==> src/rtl/hex_7seg_mux_driver.sv <==
// ---------------------------------------------------------------------------
// hex_7seg_mux_driver
//
// Time-multiplexed driver for N_DIGITS hexadecimal 7-segment digits that
// share a single segment bus. A value written by the datapath first lands in
// a shadow register and is copied into the display register only at the end
// of a full scan frame. A frame therefore never shows a mix of old and new
// digits.
//
// Each digit owns a slot of REFRESH_DIV clock cycles. The first GUARD_CYCLES
// cycles of every slot are blanked: all digit enables are off and seg/dp are
// inactive. This gives the previous digit's driver time to turn off before
// the next digit is lit, which prevents ghosting. Leading-zero suppression
// can be enabled at run time.
//
// Parameters
//   N_DIGITS        number of digits (1..8)
//   REFRESH_DIV     clock cycles per digit slot (>= 2)
//   GUARD_CYCLES    blanked cycles at the start of each slot (< REFRESH_DIV)
//   SEG_ACTIVE_HIGH 0 = seg/dp active-low (common anode), 1 = active-high
//   DIG_ACTIVE_HIGH 0 = digit enables active-low, 1 = active-high
//
// Ports
//   i_clk      system clock
//   i_rst      synchronous reset, active-high
//   i_load     one-cycle strobe, captures i_value/i_dp into the shadow register
//   i_value    nibble k drives digit k (digit 0 = i_value[3:0] = LSD)
//   i_dp       decimal point request per digit
//   i_lz_en    leading-zero suppression enable, sampled live
//   o_seg      {a,b,c,d,e,f,g}, physical polarity
//   o_dp       decimal point, physical polarity
//   o_dig      digit enables, physical polarity
//   o_pending  high while the shadow register holds an uncommitted value
// ---------------------------------------------------------------------------
module hex_7seg_mux_driver #(
  parameter int N_DIGITS        = 4,
  parameter int REFRESH_DIV     = 50000,
  parameter int GUARD_CYCLES    = 2,
  parameter bit SEG_ACTIVE_HIGH = 1'b0,
  parameter bit DIG_ACTIVE_HIGH = 1'b0
) (
  input  logic                  i_clk,
  input  logic                  i_rst,
  input  logic                  i_load,
  input  logic [4*N_DIGITS-1:0] i_value,
  input  logic [N_DIGITS-1:0]   i_dp,
  input  logic                  i_lz_en,
  output logic [6:0]            o_seg,
  output logic                  o_dp,
  output logic [N_DIGITS-1:0]   o_dig,
  output logic                  o_pending
);

  // -------------------------------------------------------------------------
  // Widths and constants
  // -------------------------------------------------------------------------
  localparam int PW = (REFRESH_DIV > 1) ? $clog2(REFRESH_DIV) : 1;
  localparam int IW = (N_DIGITS > 1) ? $clog2(N_DIGITS) : 1;

  localparam logic [PW-1:0] PRESC_LAST = PW'(REFRESH_DIV - 1);
  localparam logic [IW-1:0] IDX_LAST   = IW'(N_DIGITS - 1);
  localparam logic [PW-1:0] GUARD_END  = PW'(GUARD_CYCLES);

  // Physical "off" levels for each output group.
  localparam logic [6:0]          SEG_OFF = SEG_ACTIVE_HIGH ? 7'h00 : 7'h7F;
  localparam logic                DP_OFF  = SEG_ACTIVE_HIGH ? 1'b0 : 1'b1;
  localparam logic [N_DIGITS-1:0] DIG_OFF = DIG_ACTIVE_HIGH ? '0 : '1;

  // -------------------------------------------------------------------------
  // Glyph table, active-high {a,b,c,d,e,f,g}
  // -------------------------------------------------------------------------
  function automatic logic [6:0] hex_glyph(input logic [3:0] nib);
    logic [6:0] g;
    case (nib)
      4'h0:    g = 7'h7E;
      4'h1:    g = 7'h30;
      4'h2:    g = 7'h6D;
      4'h3:    g = 7'h79;
      4'h4:    g = 7'h33;
      4'h5:    g = 7'h5B;
      4'h6:    g = 7'h5F;
      4'h7:    g = 7'h70;
      4'h8:    g = 7'h7F;
      4'h9:    g = 7'h7B;
      4'hA:    g = 7'h77;
      4'hB:    g = 7'h1F;
      4'hC:    g = 7'h4E;
      4'hD:    g = 7'h3D;
      4'hE:    g = 7'h4F;
      default: g = 7'h47;
    endcase
    return g;
  endfunction

  // -------------------------------------------------------------------------
  // Scan timing: prescaler inside a slot, index selects the slot's digit
  // -------------------------------------------------------------------------
  logic [PW-1:0] r_presc;
  logic [IW-1:0] r_index;
  logic          w_tc;
  logic          w_last_digit;
  logic          w_commit;

  assign w_tc         = (r_presc == PRESC_LAST);
  assign w_last_digit = (r_index == IDX_LAST);
  // The last slot of the frame ends here. The next cycle starts digit 0 of a
  // new frame, so this is the only point where the display may change.
  assign w_commit     = w_tc && w_last_digit;

  always_ff @(posedge i_clk) begin
    if (i_rst) begin
      r_presc <= '0;
      r_index <= '0;
    end else if (w_tc) begin
      r_presc <= '0;
      r_index <= w_last_digit ? '0 : (r_index + IW'(1));
    end else begin
      r_presc <= r_presc + PW'(1);
    end
  end

  // -------------------------------------------------------------------------
  // Shadow / display registers and the pending flag
  // -------------------------------------------------------------------------
  logic [4*N_DIGITS-1:0] r_shadow_val;
  logic [N_DIGITS-1:0]   r_shadow_dp;
  logic [4*N_DIGITS-1:0] r_disp_val;
  logic [N_DIGITS-1:0]   r_disp_dp;
  logic                  r_pending;

  always_ff @(posedge i_clk) begin
    if (i_rst) begin
      r_shadow_val <= '0;
      r_shadow_dp  <= '0;
      r_disp_val   <= '0;
      r_disp_dp    <= '0;
      r_pending    <= 1'b0;
    end else begin
      if (i_load) begin
        r_shadow_val <= i_value;
        r_shadow_dp  <= i_dp;
      end
      if (w_commit) begin
        // A load that coincides with the commit bypasses the shadow, so
        // nothing is left waiting and pending stays low.
        r_disp_val <= i_load ? i_value : r_shadow_val;
        r_disp_dp  <= i_load ? i_dp    : r_shadow_dp;
        r_pending  <= 1'b0;
      end else if (i_load) begin
        r_pending  <= 1'b1;
      end
    end
  end

  // -------------------------------------------------------------------------
  // Per-digit decode of the display register
  // -------------------------------------------------------------------------
  logic [3:0]          w_nib [N_DIGITS];
  logic [N_DIGITS-1:0] w_zero_from;  // digit k and every higher digit are 0
  logic [N_DIGITS-1:0] w_blank;      // digit k is a suppressed leading zero

  for (genvar gi = 0; gi < N_DIGITS; gi++) begin : g_digit
    assign w_nib[gi] = r_disp_val[4*gi +: 4];

    if (gi == N_DIGITS - 1) begin : g_top
      assign w_zero_from[gi] = (w_nib[gi] == 4'h0);
    end else begin : g_lower
      assign w_zero_from[gi] = (w_nib[gi] == 4'h0) && w_zero_from[gi+1];
    end

    // The least significant digit always shows, so a value of zero reads "0"
    // rather than an empty display.
    if (gi == 0) begin : g_lsd
      assign w_blank[gi] = 1'b0;
    end else begin : g_upper
      assign w_blank[gi] = i_lz_en && w_zero_from[gi];
    end
  end

  // -------------------------------------------------------------------------
  // Select the digit addressed by the current slot
  // -------------------------------------------------------------------------
  logic [3:0]          w_cur_nib;
  logic                w_cur_dp;
  logic                w_cur_blank;
  logic [N_DIGITS-1:0] w_dig_onehot;

  always_comb begin
    w_cur_nib    = w_nib[0];
    w_cur_dp     = r_disp_dp[0];
    w_cur_blank  = 1'b0;
    w_dig_onehot = '0;
    for (int k = 0; k < N_DIGITS; k++) begin
      if (r_index == IW'(k)) begin
        w_cur_nib       = w_nib[k];
        w_cur_dp        = r_disp_dp[k];
        w_cur_blank     = w_blank[k];
        w_dig_onehot[k] = 1'b1;
      end
    end
  end

  // -------------------------------------------------------------------------
  // Output stage: next-state in logical polarity, then mapped to the pins
  // -------------------------------------------------------------------------
  logic                w_guard;
  logic [6:0]          w_seg_logic;
  logic [6:0]          w_seg_next;
  logic                w_dp_next;
  logic [N_DIGITS-1:0] w_dig_next;

  assign w_guard = (r_presc < GUARD_END);

  always_comb begin
    // A blanked leading zero keeps its digit enable on, so the dp can still
    // show.
    w_seg_logic = w_cur_blank ? 7'h00 : hex_glyph(w_cur_nib);
    w_seg_next  = SEG_OFF;
    w_dp_next   = DP_OFF;
    w_dig_next  = DIG_OFF;
    if (!w_guard) begin
      w_seg_next = SEG_ACTIVE_HIGH ? w_seg_logic  : ~w_seg_logic;
      w_dp_next  = SEG_ACTIVE_HIGH ? w_cur_dp     : ~w_cur_dp;
      w_dig_next = DIG_ACTIVE_HIGH ? w_dig_onehot : ~w_dig_onehot;
    end
  end

  logic [6:0]          r_seg;
  logic                r_dp;
  logic [N_DIGITS-1:0] r_dig;

  always_ff @(posedge i_clk) begin
    if (i_rst) begin
      r_seg <= SEG_OFF;
      r_dp  <= DP_OFF;
      r_dig <= DIG_OFF;
    end else begin
      r_seg <= w_seg_next;
      r_dp  <= w_dp_next;
      r_dig <= w_dig_next;
    end
  end

  assign o_seg     = r_seg;
  assign o_dp      = r_dp;
  assign o_dig     = r_dig;
  assign o_pending = r_pending;

endmodule

==> config.mk <==
export PLATFORM = ihp-sg13g2
export DESIGN_NAME = hex_7seg_mux_driver
export DESIGN_NICKNAME = d
export VERILOG_FILES = /design/src/rtl/hex_7seg_mux_driver.sv
export SDC_FILE = /design/constraint.sdc
export NUM_CORES = 1
export LEC_CHECK = 0
export ABC_AREA = 1
export ABC_CLOCK_PERIOD_IN_PS = 1300
export BUFFER_PORTS_ARGS = -buffer_cell sg13g2_buf_2
export CORE_UTILIZATION = 40
export CTS_CLUSTER_DIAMETER = 100
export DETAILED_ROUTE_END_ITERATION = 10
export HOLD_SLACK_MARGIN = 0.02
export SYNTH_ARGS = -nofsm -noshare
export SYNTH_HDL_FRONTEND = slang
export SYNTH_SLANG_ARGS = --single-unit
==> constraint.sdc <==
create_clock -name i_clk -period 1.3 [get_ports i_clk]
set_input_delay 0 -clock i_clk [delete_from_list [all_inputs] [get_ports i_clk]]
set_output_delay 0 -clock i_clk [all_outputs]
set_load 0.02 [all_outputs]
### Yosys cells after proc, flatten, opt, wreduce, memory -nomap -nowiden

Memory sizes are Yosys's and may differ from the RTL's.
Index checks and enable logic that the tools add are counted.

* reductions and logical operators: 13
* bitwise operators: 3
* multiply operators: 0
* div/mod/pow operators: 0
* equality and inequality tests: 4
* shift-type cells: 0
* $lt $le $gt $ge: 1
* mux-type cells: 17
* add/sub/neg operators: 2

Operators by type and width (count)
* 16-bit by 1-bit adder with 16-bit output (second input constant): 1
* 16-bit equality test (second input constant): 1
* 16-bit by 2-bit less-than comparator with 1-bit output (second input constant): 1
* 16-bit 2-to-1 mux: 1
* 4-bit 2-to-1 mux: 4
* 4-bit logical NOT: 3
* 1-bit 2-to-1 mux: 10
* 7-bit 2-to-1 mux: 1
* 7-bit NOT: 1
* 1-bit logical AND: 6
* 2-bit OR reduction: 3
* 2-bit equality test (second input constant): 2
* 4-bit NOT: 1
* 2-bit by 1-bit adder with 2-bit output (second input constant): 1
* 2-bit by 1-bit equality test with 1-bit output (second input constant): 1
* 2-bit logical NOT: 1
* 2-bit 2-to-1 mux: 1
* 1-bit NOT: 1

* memory bits (writable): 0
* word-level logic and storage cells: 51
* output and inout port bits: 13
* register bits after elaboration: 71
* memories kept: 1
* bits in latches: 0
* bits in read-only memories: 112
* input port bits: 24

Memories
* (no name shown): words 16, bits a word 7, read ports 1, clocked after memory_dff 0, wr ports 0, line 74 `case (nib)`

### Logic depth before layout (Yosys ltp)

Gate-level depths: netlist of run 1.

* word-level depth: 9
* depth in mapped cells: 13
* gate-level depth less buffers: 12

### Worst setup path after synthesis of run 1

No wires, ideal clock.

* kind: register to register
* from: reg r_presc[2]
* to: reg r_presc[15]
* data arrival time: 1.201 ns
* setup time: 0.119 ns
* period minus slack after synthesis: 1.321 ns
* data required time: 1.181 ns
* stages on the path, launching flop included: 10
* path slack: -0.021 ns
* cell sequence: dfrbpq_1 inv_8 nor3_2 nand4_1 nor3_2 nand3_1 nor3_2 nand2_2 nand2_2 nor2b_2

* longest elaborated chain between the ends: 2
* elaborated cells on any way between the ends: 3
* those cells by class: 1 x add/sub; 1 x eq/ne; 1 x reduce/logical

Ends and longest elaborated chain
* start, declared: line 98 `logic [PW-1:0] r_presc;`
* start signal, assigned: line 118 `r_presc <= r_presc + PW'(1);`
* parallel branches: the longest is 2 deep, another holds 16-bit by 1-bit adder with 16-bit output

Parallel ways; which one is timed is not known.
A chain may end at the register's enable or synchronous reset.

### Worst setup path after layout of run 1

* from: reg r_presc[1]
* to: reg r_index[0]

* longest elaborated chain between the ends: 1

Ends and longest elaborated chain
* 16-bit equality test: line 104 `assign w_tc = (r_presc == PRESC_LAST);`
* end signal, assigned: line 116 `r_index <= w_last_digit ? '0 : (r_index + IW'(1));`
* end, declared: line 99 `logic [IW-1:0] r_index;`

Every way passes these cells.

==> metrics, run 1 <==
total grt overflow=0; crit share post-route=101%; layout net count=586; Ports=37; Final Setup Violations=1; clock root cell=buf_4; via/cell ratio=5.17; dpl hpwl=7770 µm; Max-slew headroom=90.6%; H-tree depth=4; # clock sinks=71; max frequency=0.761 GHz; Area Growth Syn to Fin=36.7%; die height=157 µm; drt wl/cell=19.1 µm; Setup crit end=r_index[0]; Antenna Nets Post-Route=0; routed wl Metal3=4620 µm; first drt pass iteration count=4; r2r setup slk=-0.01 ns; GP Congestion=0.493; die area=24700 µm²; Chip Width=157 µm; final hold violations=0; Internal Power=4.04 mW; worst skew pair latency=0.33 ns; status=complete, but fails checks; pwr dens=584 nW/µm²; drc violations=0; share of cells above drive strength 1=19.5%; largest net degree at the start of global routing=17; clk buf depth=2; worst hold-check path type=primary input to register; CP startpoint=r_presc[1]; RR Startpoint=r_presc[1]; Metal2 WL=5800 µm; power share of the sequential group=62.9%; top cell type's share of synthesized area=58.3%; leak pwr=424 nW; kind of critical path=register to register; CP endpoint kind=register; vias in the first global route=2964; Yosys top cell by area=dfrbpq_1; Core Region=14200 µm²; Port Buffers=36; max-fanout violation count=1; Tmin final=1.31 ns; fin. max-slew vios=0; final design utilization=57.3%; Area contributors post-synth=dfrbpq_1 58%, inv_1 6.0%, nand2_1 5.1%; Startpoint Class=register; MaxCap Viol Count=0; worst r2r path cells=12; worst r2r dst=r_index[0]; slack of the critical path=-0.0147 ns; slew of the pin with the lowest slew margin=0.236 ns; Cells after Synth=359; Pwr Total=4.76 mW; Fin Hold WS=0.0432 ns; # diodes=0; Worst EP required=1.51 ns; first-pass GRT wire length=17600 µm; Metal4 WL=446 µm; Sw Share=15.1%; Clock Power Share=32.3%; final wirelength=10900 µm; VDD IR max=5140 µV; # rows=31; initial antenna violation count=0; CTS tree=done; Logic pwr share=4.8%; crit path max fanout=3; #FFs+latches synth=71; DR iter-0 viols=266; post-synthesis cell area=5970 µm²; Worst Skew=0.00346 ns; Ys Warns=1; Switch Pwr=720 µW; RSZ-0062 raised after global routing=true; WP data arrival=1.52 ns; failing checks=max-fanout violations, negative setup slack; count of cell types in the netlist=24; GRT Util Overall=6.28%; Tapcell Cnt=0; Initial Utilization=41.9%; syn_area_per_cell=16.6 µm²; clk slew on worst S/H paths=0.03 ns; register area share after synthesis=58.3%; CTS Buf Count=17; DR vias=2940
## cell usage after synthesis
cell type,n
nand2_2,4
buf_8,1
tiehi,1
nand4_1,5
inv_2,1
a22oi_1,18
nor3_1,20
nor2_1,33
a21oi_1,29
nor4_1,4
nor2_2,1
nor2b_2,1
and3_1,1
nor3_2,4
a221oi_1,4
nand2_1,42
a21oi_2,1
mux2_1,14
inv_1,66
dfrbpq_1,71
o21ai_1,16
inv_8,1
nand3_1,11
buf_1,10
## power by group through the flow
stage,logic [mW],registers [mW],clock network (mW)
3_3_place_gp,0.183,3.02,0
5_1_grt,0.259,3.00,1.69
2_1_floorplan,0.107,3.03,0
6_report,0.230,3.00,1.54
3_5_place_dp,0.184,3.02,0
4_1_cts,0.224,3.00,1.58
## worst min path at each step
stage	startpoint	end	depth (start not counted)
after floorplan	i_rst	r_presc[2]	1
after global placement	i_rst	r_presc[2]	2
after detailed placement	i_rst	r_presc[3]	2
after CTS	i_load	r_shadow_val[14]	4
after global routing	i_load	r_shadow_val[14]	4
final	i_load	r_shadow_val[14]	4
## layout by cell type, fill, tap and decap left out
| master | n |
|---|---|
| inv_1 | 72 |
| tiehi | 71 |
| dfrbpq_1 | 64 |
| buf_1 | 51 |
| buf_2 | 49 |
| nand2_1 | 38 |
| a21oi_1 | 27 |
| nor2_1 | 26 |
| dlygate4sd3_1 | 21 |
| a22oi_1 | 18 |
| nor3_1 | 17 |
| buf_8 | 17 |
| o21ai_1 | 16 |
| mux2_1 | 14 |
| nand3_1 | 11 |
| nand2_2 | 8 |
| nor2_2 | 8 |
| nor3_2 | 7 |
| dfrbpq_2 | 7 |
| nand4_1 | 5 |
| inv_2 | 4 |
| a221oi_1 | 4 |
| buf_4 | 4 |
| a21oi_2 | 3 |
| nor4_2 | 2 |
| nor4_1 | 2 |
| inv_8 | 1 |
| and3_1 | 1 |
| nor2b_2 | 1 |
## cells by family after synthesis
| logic type | Yosys count | share of synthesized area, % |
|---|---|---|
| multiplexers | 14 | 4.26 |
| flip-flops | 71 | 58.3 |
| AO/OA/AOI/OAI | 68 | 11.3 |
| other | 1 | 0.122 |
| AND/OR/NAND/NOR | 126 | 17.9 |
| buffers and inverters | 79 | 8.06 |
## worst max-delay path, cell delays in order, from the launching register on
cell and delay [ns]:
dfrbpq_2 0.19, nand2_2 0.08, nor3_2 0.10, buf_2 0.12
nand4_1 0.11, buf_2 0.12, buf_1 0.07, buf_1 0.06
buf_1 0.06, buf_1 0.06, buf_1 0.06, buf_2 0.08
a21oi_2 0.06
## area by class of cell
type	instances	area (µm²)
timing repair buffer	125	1220
tie	71	515
clock buffer	17	392
fill	782	6070
inverter	68	390
clock inverter	9	49.0
sequential	71	3490
multi-input combinational	208	2090
## repair_timing
item                                    in CTS  in global routing
pin swaps                                    1                 10
endpoints found under the setup margin      24                 33
hold buffers                                21                  0
endpoints found under the hold margin       48                  0
gates resized for setup                      7                 30
cloned                                       0                  0
setup buffers                               10                 16
## per-stage QoR
stage	TNS, ns	instance area, µm²	setup WS, ns	instances
2_1_floorplan	-0.0208	6470	-0.0208	429
3_3_place_gp	-0.377	7040	-0.0439	496
3_5_place_dp	-0.956	7040	-0.0825	496
4_1_cts	0	7910	0.000136	553
5_1_grt	-0.431	8160	-0.0911	569
6_report	-0.0147	8160	-0.0147	569
## sequential cells by signal, indices dropped and copies added (netlist names)
register / flops
r_index: 2
o_dp: 1
o_dig: 4
r_shadow_dp: 4
r_disp_dp: 4
o_pending: 1
o_seg: 7
r_shadow_val: 16
r_disp_val: 16
r_presc: 16
## per-layer routing
layer	vias to the layer above	GRT usage, %	share of wire (%)
Metal1	1584	-	-
Metal2	1272	15.7	53
Metal3	82	9.97	43
Metal4	2	0.0924	4.1
Metal5	-	0	0.0092
(Power assumes the default switching activity.)
==> run 2: changes to the inputs <==
GPL_TIMING_DRIVEN = 0   (was default)
PLACE_DENSITY_LB_ADDON = 0.3   (was default)
==> metrics, run 2 (synthesis gave the netlist of run 1 again) <==
status=complete, but fails checks (unchanged); failing checks=max-fanout violations, negative setup slack (unchanged); Worst Skew=0.00628 ns (was 0.00346 ns); Sw Share=15.6% (was 15.1%); VDD IR max=6630 µV (was 5140 µV); drc violations=0 (unchanged); largest net degree at the start of global routing=17 (unchanged); CTS Buf Count=17 (unchanged); crit share post-route=100% (was 101%); RSZ-0062 raised after global routing=true (unchanged); clock root cell=buf_4 (unchanged); routed wl Metal3=4940 µm (was 4620 µm); pre-CTS setup slack=-0.385 ns (was -0.0825 ns); Switch Pwr=749 µW (was 720 µW); Area Growth Syn to Fin=40.1% (was 36.7%); crit-path cells=nand2_2, nor3_2, buf_2, nand4_1, buf_4, nor3_2, nand3_1, nor3_2, buf_1, nor2_2, nor2_2 (was nand2_2, nor3_2, buf_2, nand4_1, buf_2, buf_1, buf_1, buf_1, buf_1, buf_1, buf_2, a21oi_2); fin. max-slew vios=0 (unchanged); Fin Hold WS=0.102 ns (was 0.0432 ns); Critical Path Max Stage Delay=0.19 ns (about the same); GP Congestion=0.496 (was 0.493); max frequency=0.766 GHz (was 0.761 GHz); Core Region=14200 µm² (unchanged); Hold Crit Depth=4 (unchanged); commonest cells after routing, fill and taps aside=71 x tiehi, 69 x inv_1, 64 x dfrbpq_1 (was 72 x inv_1, 71 x tiehi, 64 x dfrbpq_1); final wirelength=11600 µm (was 10900 µm); drt wl/cell=20.0 µm (was 19.1 µm); # rows=31 (unchanged); leak pwr=413 nW (was 424 nW); # diodes=0 (unchanged); Chip Width=157 µm (unchanged); power share of the sequential group=62.5% (was 62.9%); final design utilization=58.7% (was 57.3%); Top Registers=r_disp_val (16), r_presc (16), r_shadow_val (16) (unchanged); initial antenna violation count=0 (unchanged); slack of the critical path=-0.00540 ns (was -0.0147 ns); Initial Utilization=41.9% (unchanged); Internal Power=4.05 mW (was 4.04 mW); H-tree depth=4 (unchanged); share of cells above drive strength 1=21.2% (was 19.5%); worst r2r path cells=11 (was 12); Ports=37 (unchanged); final hold violations=0 (unchanged); Worst EP required=1.51 ns (about the same); die area=24700 µm² (unchanged); CTS tree=done (unchanged); Startpoint Class=register (unchanged); clk slew on worst S/H paths=0.03 ns (about the same); total grt overflow=0 (unchanged); worst skew pair latency=0.33 ns (about the same); most common cell after layout, fill and taps aside=tiehi (was inv_1); pwr dens=574 nW/µm² (was 584 nW/µm²); vias in the first global route=2975 (was 2964); die height=157 µm (unchanged); clk buf depth=2 (unchanged); Setup TNS Final=-0.00971 ns (was -0.0147 ns); Tmin final=1.31 ns (about the same); Metal2 WL=6250 µm (was 5800 µm); Tapcell Cnt=0 (unchanged); slowest library cell on the worst path=dfrbpq_2 (unchanged); Clock Power Share=32.6% (was 32.3%); max-fanout violation count=1 (unchanged); crit path max fanout=4 (was 3); slew of the pin with the lowest slew margin=0.304 ns (was 0.236 ns); DR vias=2992 (was 2940); via/cell ratio=5.16 (was 5.17); worst hold-check path type=primary input to register (unchanged); DR iter-0 viols=241 (was 266); WP data arrival=1.52 ns (about the same); GRT Util Overall=6.47% (was 6.28%); MaxCap Viol Count=0 (unchanged); CP endpoint kind=register (unchanged); dpl hpwl=8050 µm (was 7770 µm); first drt pass iteration count=4 (unchanged); # clock sinks=71 (unchanged); layout net count=597 (was 586); Final Setup Violations=2 (was 1); Pwr Total=4.79 mW (was 4.76 mW); Port Buffers=35 (was 36); Max-slew headroom=87.9% (was 90.6%); Crit path top cell by count=nor3_2 (was buf_1); kind of critical path=register to register (unchanged); Metal4 WL=414 µm (was 446 µm); Logic pwr share=5.0% (was 4.8%); first-pass GRT wire length=18200 µm (was 17600 µm); Antenna Nets Post-Route=0 (unchanged)
[run 2: critical path: cells and delay by family (launching register included)]
family | cells | cell delay (ns)
and+or+nand+nor | 8 | 0.66
buffers and inverters | 3 | 0.32
DFF | 1 | 0.19
[run 2: power groups by stage]
stage / registers, mW / logic [mW] / clock network (mW)
after CTS: 2.99 / 0.235 / 1.59
after global routing: 3.00 / 0.270 / 1.69
final: 2.99 / 0.239 / 1.56
after global placement: 3.02 / 0.177 / 0
after detailed placement: 3.02 / 0.188 / 0
after floorplan: 3.03 / 0.107 / 0
[run 2: what timing repair did]
action                                 CTS  global route
pin swaps                               13            24
gates resized for setup                 25            38
setup buffers                           32            26
cloned                                   0             0
setup endpoints to repair               40            40
hold buffers                            22             0
endpoints found under the hold margin   46             0
[run 2: metal layers]
layer	share of wire (%)	up-vias	track usage, %
Metal5	0	-	0
Metal4	3.6	0	0.111
Metal3	43	73	10.2
Metal2	54	1311	16.3
Metal1	-	1608	-
[run 2: cell type report]
class                           instances  area, µm²
Tie cell                               71        515
Clock buffer                           17        392
Buffer                                 11        102
Multi-Input combinational cell        208       2120
Fill cell                             782       5870
Clock inverter                          9       49.0
Timing Repair Buffer                  125       1290
Sequential cell                        71       3490
Inverter                               68        406
[run 2: path summary, 6_finish.rpt]
check / slack, ns / to / from
setup / recovery: -0.005 / r_presc[14] / r_presc[1]
hold reg to reg: 0.30 / r_disp_dp[2] / r_disp_dp[2]
setup reg to reg: -0.005 / r_presc[14] / r_presc[1]
hold / removal: 0.10 / r_shadow_val[2] / i_load
[run 2: metrics by stage]
| step | cell area [µm²] | cells |
|---|---|---|
| finish | 8360 | 580 |
| global route | 8360 | 580 |
| CTS | 8010 | 555 |
| detailed placement | 6870 | 475 |
| global placement | 6790 | 464 |
| floorplan | 6470 | 429 |
==> run 3: changes to the inputs <==
CTS_BUF_LIST = sg13g2_buf_4   (was default)
==> metrics, run 3 (synthesis gave the netlist of run 1 again) <==
Initial Utilization=41.9% (unchanged); Area Growth Syn to Fin=37.0% (was 40.1%); DR iter-0 viols=202 (was 241); total grt overflow=0 (unchanged); Startpoint Class=register (unchanged); most common cell after layout, fill and taps aside=tiehi (unchanged); commonest cells after routing, fill and taps aside=71 x tiehi, 66 x inv_1, 61 x dfrbpq_1 (was 71 x tiehi, 69 x inv_1, 64 x dfrbpq_1); Core Region=14200 µm² (unchanged); Tmin final=1.30 ns (was 1.31 ns); Hold Path Origin=i_load (unchanged); # rows=31 (unchanged); # diodes=0 (unchanged); Chip Width=157 µm (unchanged); largest net degree at the start of global routing=17 (unchanged); status=complete, but fails checks (unchanged); Sw Share=15.6% (about the same); pwr dens=520 nW/µm² (was 574 nW/µm²); final wirelength=11700 µm (was 11600 µm); Logic pwr share=5.6% (was 5.0%); first-pass GRT wire length=18400 µm (was 18200 µm); worst hold-check path type=primary input to register (unchanged); initial antenna violation count=0 (unchanged); DR vias=2965 (was 2992); layout net count=588 (was 597); worst skew pair latency=0.28 ns (was 0.33 ns); vias in the first global route=2986 (was 2975); die height=157 µm (unchanged); RSZ-0062 raised after global routing=true (unchanged); dpl hpwl=8050 µm (unchanged); # clock sinks=71 (unchanged); Clock Power Share=24.0% (was 32.6%); Switch Pwr=662 µW (was 749 µW); drt wl/cell=20.5 µm (was 20.0 µm); share of cells above drive strength 1=23.5% (was 21.2%); fin. max-slew vios=0 (unchanged); Antenna Nets Post-Route=0 (unchanged); slew of the pin with the lowest slew margin=0.261 ns (was 0.304 ns); Port Buffers=35 (unchanged); first drt pass iteration count=4 (unchanged); WP data arrival=1.46 ns (was 1.52 ns); failing checks=max-fanout violations, negative setup slack (unchanged); CTS tree=done (unchanged); crit path max fanout=4 (unchanged); Final Setup Violations=1 (was 2); Max-slew headroom=89.6% (was 87.9%); GRT Util Overall=6.49% (was 6.47%); Worst Skew=0.00662 ns (was 0.00628 ns); leak pwr=418 nW (was 413 nW); kind of critical path=register to register (unchanged); via/cell ratio=5.19 (was 5.16); final hold violations=0 (unchanged); clk buf depth=2 (unchanged); CTS Buf Count=17 (unchanged); pre-CTS setup slack=-0.385 ns (unchanged); Top Registers=r_disp_val (16), r_presc (16), r_shadow_val (16) (unchanged); Internal Power=3.59 mW (was 4.05 mW); max-fanout violation count=1 (unchanged); clk slew on worst S/H paths=0.04 ns (was 0.03 ns); CP startpoint=r_presc[3] (was r_presc[1]); GP Congestion=0.496 (unchanged); H-tree depth=4 (unchanged); Fin Hold WS=0.0245 ns (was 0.102 ns); clock root cell=buf_4 (unchanged); slack of the critical path=-0.0000339 ns (was -0.00540 ns); RR Startpoint=r_presc[3] (was r_presc[1]); MaxCap Viol Count=0 (unchanged); drc violations=0 (unchanged); Tapcell Cnt=0 (unchanged); crit share post-route=100% (about the same); CP endpoint kind=register (unchanged); VDD IR max=7310 µV (was 6630 µV); max frequency=0.769 GHz (was 0.766 GHz); Worst EP required=1.46 ns (was 1.51 ns); die area=24700 µm² (unchanged); power share of the sequential group=70.3% (was 62.5%); Ports=37 (unchanged)
[run 3: cell types whose count changed in the layout (fill, tap and decap cells not counted), sizes merged]
cell	before	now
buf	131	122
[run 3: final timing paths]
kind	to	slack, ns	depth (start not counted)
setup / recovery	r_presc[14]	-0.00003	11
hold / removal	r_disp_dp[0]	0.02	5
setup reg to reg	r_presc[14]	-0.00003	11
hold reg to reg	r_presc[0]	0.27	1
[run 3: layout make-up]
| cell class | count | area (µm²) |
|---|---|---|
| inverters | 68 | 412 |
| clock buffers | 17 | 247 |
| tie cells | 71 | 515 |
| multi-input cells | 208 | 2150 |
| repair buffers | 116 | 1210 |
| clock inverters | 9 | 49.0 |
| plain buffers | 11 | 99.8 |
| fillers | 799 | 6050 |
| flip-flops and latches | 71 | 3500 |
[run 3: routing by layer]
metal | GRT usage (%) | routed length [µm] | share of wire, % | vias to the layer above
Metal5 | 0 | 10 | 0.085 | -
Metal2 | 16.6 | 6460 | 55 | 1296
Metal1 | - | - | - | 1593
Metal3 | 10.0 | 4910 | 42 | 74
Metal4 | 0.0554 | 321 | 2.7 | 2
[run 3: power by group through the flow]
stage / registers [mW] / logic [mW] / clock network, mW
after detailed placement: 3.02 / 0.188 / 0
after CTS: 2.99 / 0.234 / 1.05
after floorplan: 3.03 / 0.107 / 0
after global placement: 3.02 / 0.177 / 0
after global routing: 2.99 / 0.269 / 1.15
final: 2.99 / 0.239 / 1.02
[run 3: through the flow]
stage               util, %  std cells  power, mW  area, µm²    TNS (ns)
global route           57.5        571       4.41       8180      -0.726
detailed placement     48.3        475       3.21       6870       -7.20
floorplan                 -        429       3.14       6470     -0.0208
finish                 57.5        571       4.25       8180  -0.0000339
global placement       47.7        464       3.20       6790       -4.18
CTS                    55.5        557       4.27       7890      -0.108
[run 3: timing repair]
item / 4_1_cts / 5_1_grt
hold endpoints to repair: 41 / 0
hold buffers: 22 / 0
endpoints found under the setup margin: 39 / 40
pin swaps: 12 / 23
resized for setup: 28 / 46
setup buffers: 34 / 15
[run 3: worst max-delay path: stages, from the launching register on]
cell and delay (ns):
dfrbpq_2 0.20, inv_1 0.04, nor3_2 0.10, buf_2 0.10
nand4_1 0.09, buf_4 0.11, nor3_2 0.09, nand3_1 0.10
nor3_2 0.14, buf_1 0.11, nor2_2 0.03, nor2_2 0.05
